<file path="config.mk">
export PLATFORM = ihp-sg13g2
export DESIGN_NAME = eps_greedy_gen
export DESIGN_NICKNAME = d
export VERILOG_FILES = /design/src/rtl/eps_greedy_gen.sv
export SDC_FILE = /design/constraint.sdc
export NUM_CORES = 1
export LEC_CHECK = 0
export BUFFER_PORTS_ARGS = -buffer_cell sg13g2_buf_1
export CORE_UTILIZATION = 28
export CTS_BUF_LIST = sg13g2_buf_16
export DETAILED_ROUTE_END_ITERATION = 7
export PLACE_DENSITY = 0.51
export SYNTH_ARGS = -nofsm -noshare
export SYNTH_HDL_FRONTEND = slang
export SYNTH_SLANG_ARGS = --single-unit
</file>
<file path="constraint.sdc">
create_clock -name clk -period 2.18 [get_ports clk]
set_input_delay 0 -clock clk [delete_from_list [all_inputs] [get_ports clk]]
set_output_delay 0 -clock clk [all_outputs]
set_load 0.01 [all_outputs]
</file>
<file path="src/rtl/eps_greedy_gen.sv">
// Epsilon-greedy sample generator: a 16-bit Fibonacci LFSR produces Arand and Asel, and epsilon decays once per episode.
// Optional build macro EPS_GREEDY_SEED_LOAD_EN adds the seed_load/seed_in ports for runtime LFSR reseeding.
`timescale 1ns/1ps
module eps_greedy_gen #(
    parameter int unsigned         LFSR_W      = 16,
    parameter logic [LFSR_W-1:0]   SEED        = 16'hACE1,
    parameter int unsigned         EPS_W       = 16,
    parameter logic [EPS_W-1:0]    EPS_INIT    = 16'hFFFF,
    parameter logic [EPS_W-1:0]    EPS_MIN     = 16'h0CCD,
    parameter int unsigned         DECAY_SHIFT = 4
) (
    input  logic              clk,
    input  logic              rst,
    input  logic              step,
    input  logic              episode_done,
    input  logic              learning,
`ifdef EPS_GREEDY_SEED_LOAD_EN
    input  logic              seed_load,
    input  logic [LFSR_W-1:0] seed_in,
`endif
    output logic [1:0]        Arand,
    output logic              Asel,
    output logic              valid,
    output logic [EPS_W-1:0]  epsilon,
    output logic [15:0]       episode_cnt,
    output logic              at_floor
);

    typedef enum logic [0:0] {
        ST_DECAY = 1'b0,
        ST_FLOOR = 1'b1
    } state_t;

    // An all-zero seed would lock the LFSR, so it is replaced by 1.
    localparam logic [LFSR_W-1:0] SEED_EFF      = (SEED == '0) ? LFSR_W'(1) : SEED;
    localparam bit                INIT_AT_FLOOR = (EPS_INIT <= EPS_MIN);
    localparam logic [EPS_W-1:0]  EPS_RESET     = INIT_AT_FLOOR ? EPS_MIN : EPS_INIT;
    localparam state_t            STATE_RESET   = INIT_AT_FLOOR ? ST_FLOOR : ST_DECAY;

    logic [LFSR_W-1:0] lfsr_q, lfsr_d;
    logic [EPS_W-1:0]  eps_q, eps_d;
    state_t            state_q, state_d;
    logic [1:0]        arand_q, arand_d;
    logic              asel_q, asel_d;
    logic              valid_q, valid_d;
    logic [15:0]       cnt_q, cnt_d;

    logic              fb;
    logic [LFSR_W-1:0] lfsr_adv;
    logic [EPS_W-1:0]  rnd;
    logic [EPS_W-1:0]  eps_dec;
    logic [EPS_W-1:0]  eps_nxt;
    logic              ep_en;
    logic              seed_load_w;
    logic [LFSR_W-1:0] seed_val_w;

`ifdef EPS_GREEDY_SEED_LOAD_EN
    assign seed_load_w = seed_load;
    assign seed_val_w  = (seed_in == '0) ? LFSR_W'(1) : seed_in;
`else
    assign seed_load_w = 1'b0;
    assign seed_val_w  = SEED_EFF;
`endif

    always_comb begin
        fb       = lfsr_q[15] ^ lfsr_q[14] ^ lfsr_q[12] ^ lfsr_q[3];
        lfsr_adv = (lfsr_q == '0) ? LFSR_W'(1) : {lfsr_q[LFSR_W-2:0], fb};
        rnd      = lfsr_adv[LFSR_W-1 -: EPS_W];
    end

    // Output handshake: valid is a one-cycle strobe with no ready; a consumer
    // must take Arand/Asel in the cycle valid is high. Back-to-back steps keep
    // valid high with a fresh sample every cycle. Arand/Asel hold otherwise.
    always_comb begin
        lfsr_d  = lfsr_q;
        arand_d = arand_q;
        asel_d  = asel_q;
        valid_d = 1'b0;
        if (seed_load_w) begin
            lfsr_d = seed_val_w;
        end else if (step) begin
            lfsr_d  = lfsr_adv;
            arand_d = lfsr_adv[1:0];
            asel_d  = (rnd >= eps_q);
            valid_d = 1'b1;
        end
    end

    // Epsilon FSM; the sample above always sees eps_q from before this edge's decay.
    always_comb begin
        state_d = state_q;
        eps_d   = eps_q;
        cnt_d   = cnt_q;
        eps_dec = eps_q >> DECAY_SHIFT;
        eps_nxt = eps_q - eps_dec;
        ep_en   = episode_done & learning;

        if (ep_en && (cnt_q != 16'hFFFF)) begin
            cnt_d = cnt_q + 16'd1;
        end

        case (state_q)
            ST_DECAY: begin
                if (ep_en) begin
                    if ((eps_dec == '0) || (eps_nxt <= EPS_MIN)) begin
                        eps_d   = EPS_MIN;
                        state_d = ST_FLOOR;
                    end else begin
                        eps_d = eps_nxt;
                    end
                end
            end
            ST_FLOOR: begin
                eps_d = EPS_MIN;
            end
            default: begin
                state_d = STATE_RESET;
                eps_d   = EPS_RESET;
            end
        endcase
    end

    always_ff @(posedge clk) begin
        if (!rst) begin
            lfsr_q  <= SEED_EFF;
            eps_q   <= EPS_RESET;
            state_q <= STATE_RESET;
            arand_q <= 2'd0;
            asel_q  <= 1'b0;
            valid_q <= 1'b0;
            cnt_q   <= 16'd0;
        end else begin
            lfsr_q  <= lfsr_d;
            eps_q   <= eps_d;
            state_q <= state_d;
            arand_q <= arand_d;
            asel_q  <= asel_d;
            valid_q <= valid_d;
            cnt_q   <= cnt_d;
        end
    end

    assign Arand       = arand_q;
    assign Asel        = asel_q;
    assign valid       = valid_q;
    assign epsilon     = eps_q;
    assign episode_cnt = cnt_q;
    assign at_floor    = (state_q == ST_FLOOR);

endmodule

</file>
### Word-level counts from Yosys, hierarchy flattened

Cells that the tools add are included.

| cells by class | value |
|---|---|
| add/sub/neg operators | 2 |
| multiply operators | 0 |
| divide/modulo/power cells | 0 |
| magnitude comparators | 2 |
| equal/unequal tests | 2 |
| shift-type cells | 0 |
| multiplexer cells | 8 |
| bitwise gates (word level) | 5 |
| reduce and logical (&&, ||, !) cells | 4 |

Operator list:

| operator | count |
|---|---|
| $mux W16 | 3 |
| $logic_not A16 Y1 | 2 |
| $pmux W16 S2 | 1 |
| $add A16 B1 Y16 const B | 1 |
| $ge A16 B16 Y1 | 1 |
| $le A16 B12 Y1 const B | 1 |
| $ne A16 B16 Y1 const B | 1 |
| $sub A16 B12 Y16 | 1 |
| $mux W1 | 4 |
| $xor A1 B1 Y1 | 3 |
| $ne A2 B2 Y1 const B | 1 |
| $and A1 B1 Y1 | 1 |
| $logic_and A1 B1 Y1 | 1 |
| $logic_or A1 B1 Y1 | 1 |
| $not A1 Y1 | 1 |

| word-level totals | value |
|---|---|
| flip-flop bits (word level) | 53 |
| bits in latches | 0 |
| bits in writable memories | 0 |
| bits in read-only memories | 0 |
| output and inout bits | 37 |
| word-level logic and storage cells | 30 |
| memories kept | 0 |

### Depth between registers and ports, before layout

Gate-level depths: netlist (run 1).

| depth | value |
|---|---|
| word-level depth | 6 |
| depth in mapped cells | 13 |

### Worst setup path after synthesis (run 1)

Ideal clock, no wire load.

| timing | value |
|---|---|
| kind | register to register |
| from | register eps_q[4], in the netlist epsilon[4] |
| to | register eps_q[14], in the netlist epsilon[14] |
| library setup time | 128 ps |
| arrival time | 1817 ps |
| setup slack | 235 ps |
| cell stages (with the launch flop) | 14 |
| clock period less this slack | 1945 ps |
| cell sequence | dfrbpq_1 buf_16 nor2b_2 a221oi_1 buf_4 o21ai_1 buf_8 a21o_2 nand3_1 a21o_1 a221oi_1 nand4_1 xor2_1 o21ai_1 |

| between the ends | value |
|---|---|
| longest elaborated chain between the ends | 6 |

Ends and longest elaborated chain:

| element | line | RTL |
|---|---|---|
| start: declaration | 41 | `logic [EPS_W-1:0] eps_q, eps_d;` |
| start signal: assignment | 134 | `eps_q <= eps_d;` |
| $sub A16 B12 Y16 | 95 | `eps_nxt = eps_q - eps_dec;` |
| $le A16 B12 Y1 | 105 | `if ((eps_dec == '0) \|\| (eps_nxt <= EPS_MIN)) begin` |
| $logic_or A1 B1 Y1 | 105 |  |
| $mux W16 * | 105 |  |
| $mux W16 * | 104 | `if (ep_en) begin` |
| $pmux W16 S2 * | 102 | `case (state_q)` |

Mark *: on every way between the ends. The rest lies on a longest branch, timed or not. The select of a mux whose other input is x is not followed.
A chain may end at the register's enable or synchronous reset.

### Worst setup path after layout (run 1)

Ends and elaborated chain as after synthesis.

==> results of run 1 <==
sequential cells by signal, summed over array words and instances, names as in the netlist:
signal / cells
episode_cnt: 16
epsilon: 16
lfsr_q: 16
Arand: 1
Asel: 1
at_floor: 1
valid: 1
worst max-delay path: cells and delay by family, from the launching register on:
family,cells,cell delay [ps]
AOI/OAI and AO/OA,6,820
and+or+nand+nor,3,460
xor gates and xnor gates,1,140
buffers and inverters,2,280
DFF,1,210
cell usage after synthesis, types with 17 or more instances:
master     n
nand2_1   57
dfrbpq_1  52
nor2_1    46
o21ai_1   39
a21oi_1   38
nand2b_1  33
buf_1     28
nand3_1   26
xnor2_1   22
inv_1     21
and2_1    17
xor2_1    17
through the flow:
step	TNS [ps]	hold WS, ps	total power [mW]	area, µm²	setup slack, ps
after CTS	0	92.2	4.63	8170	76.0
after detailed placement	0	234	3.71	7740	99.4
final	0	96.2	4.68	8260	134
after global placement	0	241	3.72	7740	172
after floorplan	0	167	3.15	7470	235
after global routing	-15.7	112	4.98	8260	-14.0
metal layers:
| metal | GRT usage, % | up-vias | part of all wire [%] |
|---|---|---|---|
| Metal5 | 0 | - | 0 |
| Metal4 | 0 | 0 | 2.5 |
| Metal3 | 9.47 | 90 | 46 |
| Metal2 | 13.6 | 1707 | 52 |
| Metal1 | - | 2021 | - |
what timing repair did:
action	in CTS	in global routing
setup endpoints to repair	0	14
setup buffers	0	7
resized for setup	0	2
hold buffers	0	0
power groups by stage:
stage / Clock [mW] / Sequential (mW) / Combinational [mW]
final: 0.898 / 1.50 / 2.28
after floorplan: 0 / 1.48 / 1.67
after CTS: 0.917 / 1.51 / 2.20
after global routing: 0.951 / 1.52 / 2.50
after global placement: 0 / 1.52 / 2.20
after detailed placement: 0 / 1.52 / 2.19
worst max path at each step:
stage,from,end,slack (ps)
floorplan,epsilon[4],epsilon[14],240
detailed placement,epsilon[2],epsilon[2],100
global route,epsilon[2],epsilon[14],-10
finish,epsilon[4],epsilon[14],130
global placement,epsilon[4],epsilon[0],170
CTS,epsilon[2],epsilon[2],80
cell type report:
cell class / count / share of cell area [%]
Inverter: 22 / 1.47
Timing Repair Buffer: 93 / 8.48
Tie cell: 52 / 4.57
Sequential cell: 52 / 30.8
Multi-Input combinational cell: 410 / 49.4
Clock inverter: 4 / 0.264
Clock buffer: 9 / 4.94
logic make-up (layout without fill, tap and decap cells):
kind of cell	count (synthesis)	in the layout
AOI/OAI and AO/OA	107	107
xor gates and xnor gates	39	39
DFF	52	52
other	1	52
buffers and inverters	60	128
muxes	3	3
and+or+nand+nor	261	261
==> metrics.cfg, run 1 <==
[yosys]
yosys_most_used_dff=dfrbpq_1
synthTopCellsByArea=dfrbpq_1 36%, nand2_1 5.8%, o21ai_1 5.0%, a21oi_1 4.9%, nor2_1 4.7%
ys_types=39
synth_top_area_cell=dfrbpq_1
synth_comb_area_leader=simple AND/OR/NAND/NOR gates
yosys.area.top_type_share_pct=35.9
synthMuxAreaShare_pct=0.766
synth_xor_area_share_pct=7.97
synth.yosys.seq_area_share_pct=35.9
synthSimpleGateAreaFrac_pct=33.0
synthCells=523
ys_ff_latch=52
yosys_warnings=1
netlist_area_um2=7100
synth_compound_area_share_pct=15.5
synth.avg_cell_area_um2=13.6

[pwr]
p_clk_share_pct=19.2
power.internal_mw=2.91
power_density_nw_per_um2=567
p_leak_nw=1050
ir_worst_vdd_mv=7.69
p_sw_mw=1.78
seqPwrFrac_pct=32.1
sw_frac_of_total_pct=37.9
combPwrFrac_pct=48.7

[cells_and_area]
fin_util_pct=33.5
multi_input_area_um2=4080
regArea_um2=2550
final_cell_mix=87 x buf_1, 57 x nand2_1, 52 x dfrbpq_1, 52 x tiehi, 46 x nor2_1
areaGrowthSynthToFinish_pct=16.3
diodes=0
fillCellCount=1680
layout_commonest_cell=buf_1
final_nets=645
finalNonFillerCells=642
final_layout_size_suffix_gt1_share_pct=4.21

[clock_tree]
clockBufferDepth=2
clk_pin_slew_ps=20
cts-root-buf=buf_16
cts_tree=done
clk_latency_ps=160
cts.sinks=52
numCtsBuffers=9
h-tree-depth=3

[placed_design]
port_buffers=41
place.gp.congestion=0.494
dp_hpwl_mm=12.7
dpl.cell_count=622

[setup_path]
timing.rr.start=epsilon[4]
worstPathCellList=nor2b_2, a221oi_1, buf_2, o21ai_1, buf_1, a21o_2, nand3_1, a21o_1, a221oi_1, nand4_1, xor2_1, o21ai_1
cp-end-kind=flip-flop
required_ps=2210
critPathLaunchType=flip-flop
worstPathArrival_ps=2080
slowest_delay_ps=210
reg2reg_depth=12
crit_slowest_cell=dfrbpq_1
critPathKind=flip-flop to flip-flop
r2r_setup_slack_ps=130
reg2reg_to=epsilon[14]
path_max_fanout=6

[route]
drc=0
dr.pass1.iters=4
wl_metal4_um=394
wl_metal2_mm=8.11
viasPerCell=5.95
ant_nets=0
vias=3818
routed_wl_mm=15.7
drtIter0Drc=149
route.metal3.wl_mm=7.20
wire_per_inst_um=24.5

[global_route]
grt_pass1_wl_mm=24.6
grt_util_all_layers_pct=5.66
first_global_vias=3789
grt_overflow=0
grt_max_degree=9
antenna_found_initial=0

[timing]
drv_slew=0
drv_fanout=0
fmax_mhz=489
period_needed_ps=2050
period_share_pct=93.9
setup-violations-final=0
skew_ps=2.80
slew_headroom_pct=87.3
hold_viol_final=0
worst_pin_slew_ps=317

[floorplanning]
n_tap_cell=0
die_y_um=194
die_w_um=194
ios=42
floorplan.initialDensity_pct=28.8
core_area_um2=24600
die_area_um2=37700
row_count=41

[worst_hold_path]
hp-start=rst
whs_path_depth=3
whs_endpoint=lfsr_q[14]
hold_path.class=input pin to flip-flop

[outcome]
status=finished clean

[job]
max_cap_violations=0

(Power assumes the default switching activity.)
==> run 2, diff against run 1 <==
- CELL_PAD_IN_SITES_DETAIL_PLACEMENT: unset -> 0
- CELL_PAD_IN_SITES_GLOBAL_PLACEMENT: unset -> 1
- CORE_MARGIN: unset -> 20
- PLACE_DENSITY: 0.51 -> 0.6
==> run 2 against run 1 <==
Design area fell by 0.44%. Worst hold slack got worse by 9.0 ps. Final cell count fell by 0.47%. Setup slack improved by 19 ps. Utilization fell by 0.15 points. Clock skew barely moved. Global-route usage fell by 0.16 points. Largest cell class unchanged. Largest power group unchanged.
==> metrics.cfg, run 2 (synthesis gave the netlist of run 1 again) <==
[pwr]
ir_worst_vdd_mv=5.93
power_density_nw_per_um2=566
p_total_mw=4.65
p_leak_nw=1050

[timing]
fmax_mhz=493
setup-tns-final_ps=0
grt_setup_unrepaired=false
drv_slew=0
drv_fanout=0
fin_hold_ws_ps=87.2
slew_headroom_pct=88.3
period_needed_ps=2030
worst_pin_slew_ps=294
skew_ps=3.14
hold_viol_final=0
period_share_pct=93.0
setup-violations-final=0

[clock_tree]
cts-root-buf=buf_16
clk_pin_slew_ps=20
clockBufferDepth=2
h-tree-depth=3
cts.sinks=52
hold_buffers=0
numCtsBuffers=9
clk_latency_ps=170
cts_tree=done

[route]
vias=3757
drtIter0Drc=194
routed_wl_mm=16.1
wire_per_inst_um=25.2
dr.pass1.iters=4
route.metal3.wl_mm=6.91
wl_metal2_mm=8.91
wl_metal4_um=258
drc=0
ant_nets=0
viasPerCell=5.88

[worst_hold_path]
hp-start=rst
whs_endpoint=lfsr_q[15]
hold_path.class=input pin to flip-flop
whs_path_depth=2

[global_route]
antenna_found_initial=0
grt_max_degree=9
grt_util_all_layers_pct=5.50
grt_overflow=0
grt_pass1_wl_mm=24.9
first_global_vias=3705

[cells_and_area]
final_layout_size_suffix_gt1_share_pct=4.54
diodes=0
fin_area_um2=8220
layout_commonest_cell=buf_1
final_nets=642
fin_util_pct=33.4
areaGrowthSynthToFinish_pct=15.8
final_cell_mix=83 x buf_1, 57 x nand2_1, 52 x dfrbpq_1, 52 x tiehi, 46 x nor2_1

[placed_design]
placed_area_um2=7720
dp_hpwl_mm=13.1
place.gp.congestion=0.498
port_buffers=41

[setup_path]
path_max_fanout=7
r2r_setup_slack_ps=150
required_ps=2230
timing.rr.start=epsilon[1]
reg2reg_to=epsilon[4]
reg2reg_depth=14
worstPathArrival_ps=2070
critPathLaunchType=flip-flop
critPathKind=flip-flop to flip-flop
cp-end-kind=flip-flop

[floorplanning]
die_w_um=199
row_count=41
ios=42
core_area_um2=24600
floorplan.initialDensity_pct=28.8
n_tap_cell=0
die_y_um=199
die_area_um2=39700

[job]
max_cap_violations=0

[outcome]
status=finished clean

run 2: cell types whose count changed in the layout (fill, tap and decap cells not counted), sizes merged:
cell	before	now
buf	102	99
run 2: worst max-delay path by stage:
stage / startpoint / to / slack, ps / depth (start not counted)
6_report: epsilon[1] / epsilon[4] / 150 / 14
5_1_grt: epsilon[4] / epsilon[4] / 10 / 14
4_1_cts: epsilon[2] / epsilon[0] / 30 / 11
3_5_place_dp: epsilon[1] / epsilon[0] / 50 / 11
3_3_place_gp: epsilon[1] / epsilon[3] / 120 / 11
2_1_floorplan: epsilon[4] / epsilon[14] / 240 / 13
run 2: routing by layer:
metal   vias up  track usage (%)  part of all wire [%]
Metal1     2012                -                     -
Metal2     1683             14.0                    55
Metal3       62             8.60                    43
Metal4        0                0                   1.6
Metal5        -                0                     0
run 2: where the power goes:
group	switching [mW]	internal [mW]
logic	1.35	0.891
registers	0.119	1.40
clock network	0.285	0.605
run 2: metrics by stage:
| step | std cells | worst slack (ps) |
|---|---|---|
| final | 639 | 153 |
| after floorplan | 574 | 235 |
| after CTS | 633 | 32.8 |
| after detailed placement | 620 | 46.6 |
| after global placement | 620 | 125 |
| after global routing | 639 | 12.5 |
run 2: repair_timing:
item | CTS | global route
setup buffers | 0 | 6
hold endpoints to repair | 0 | 0
endpoints found under the setup margin | 0 | 14
gates resized for setup | 0 | 5
run 2: cell type report:
| cell class | count | area (µm²) |
|---|---|---|
| timing repair buffer | 90 | 666 |
| tie | 52 | 377 |
| sequential | 52 | 2550 |
| fill | 1684 | 16400 |
| multi-input combinational | 410 | 4080 |
| clock buffer | 9 | 408 |
| clock inverter | 4 | 21.8 |
| inverter | 22 | 123 |
run 2: worst max-delay path, cell delays in order, from the launching register on:
cell	delay, ps
dfrbpq_1	210
nand2b_1	140
a221oi_1	150
buf_2	120
o21ai_1	60
buf_2	120
a221oi_1	140
buf_2	130
and2_1	100
o21ai_1	80
a221oi_1	190
nor3_2	130
buf_1	100
nor4_1	130
nand3b_1	100
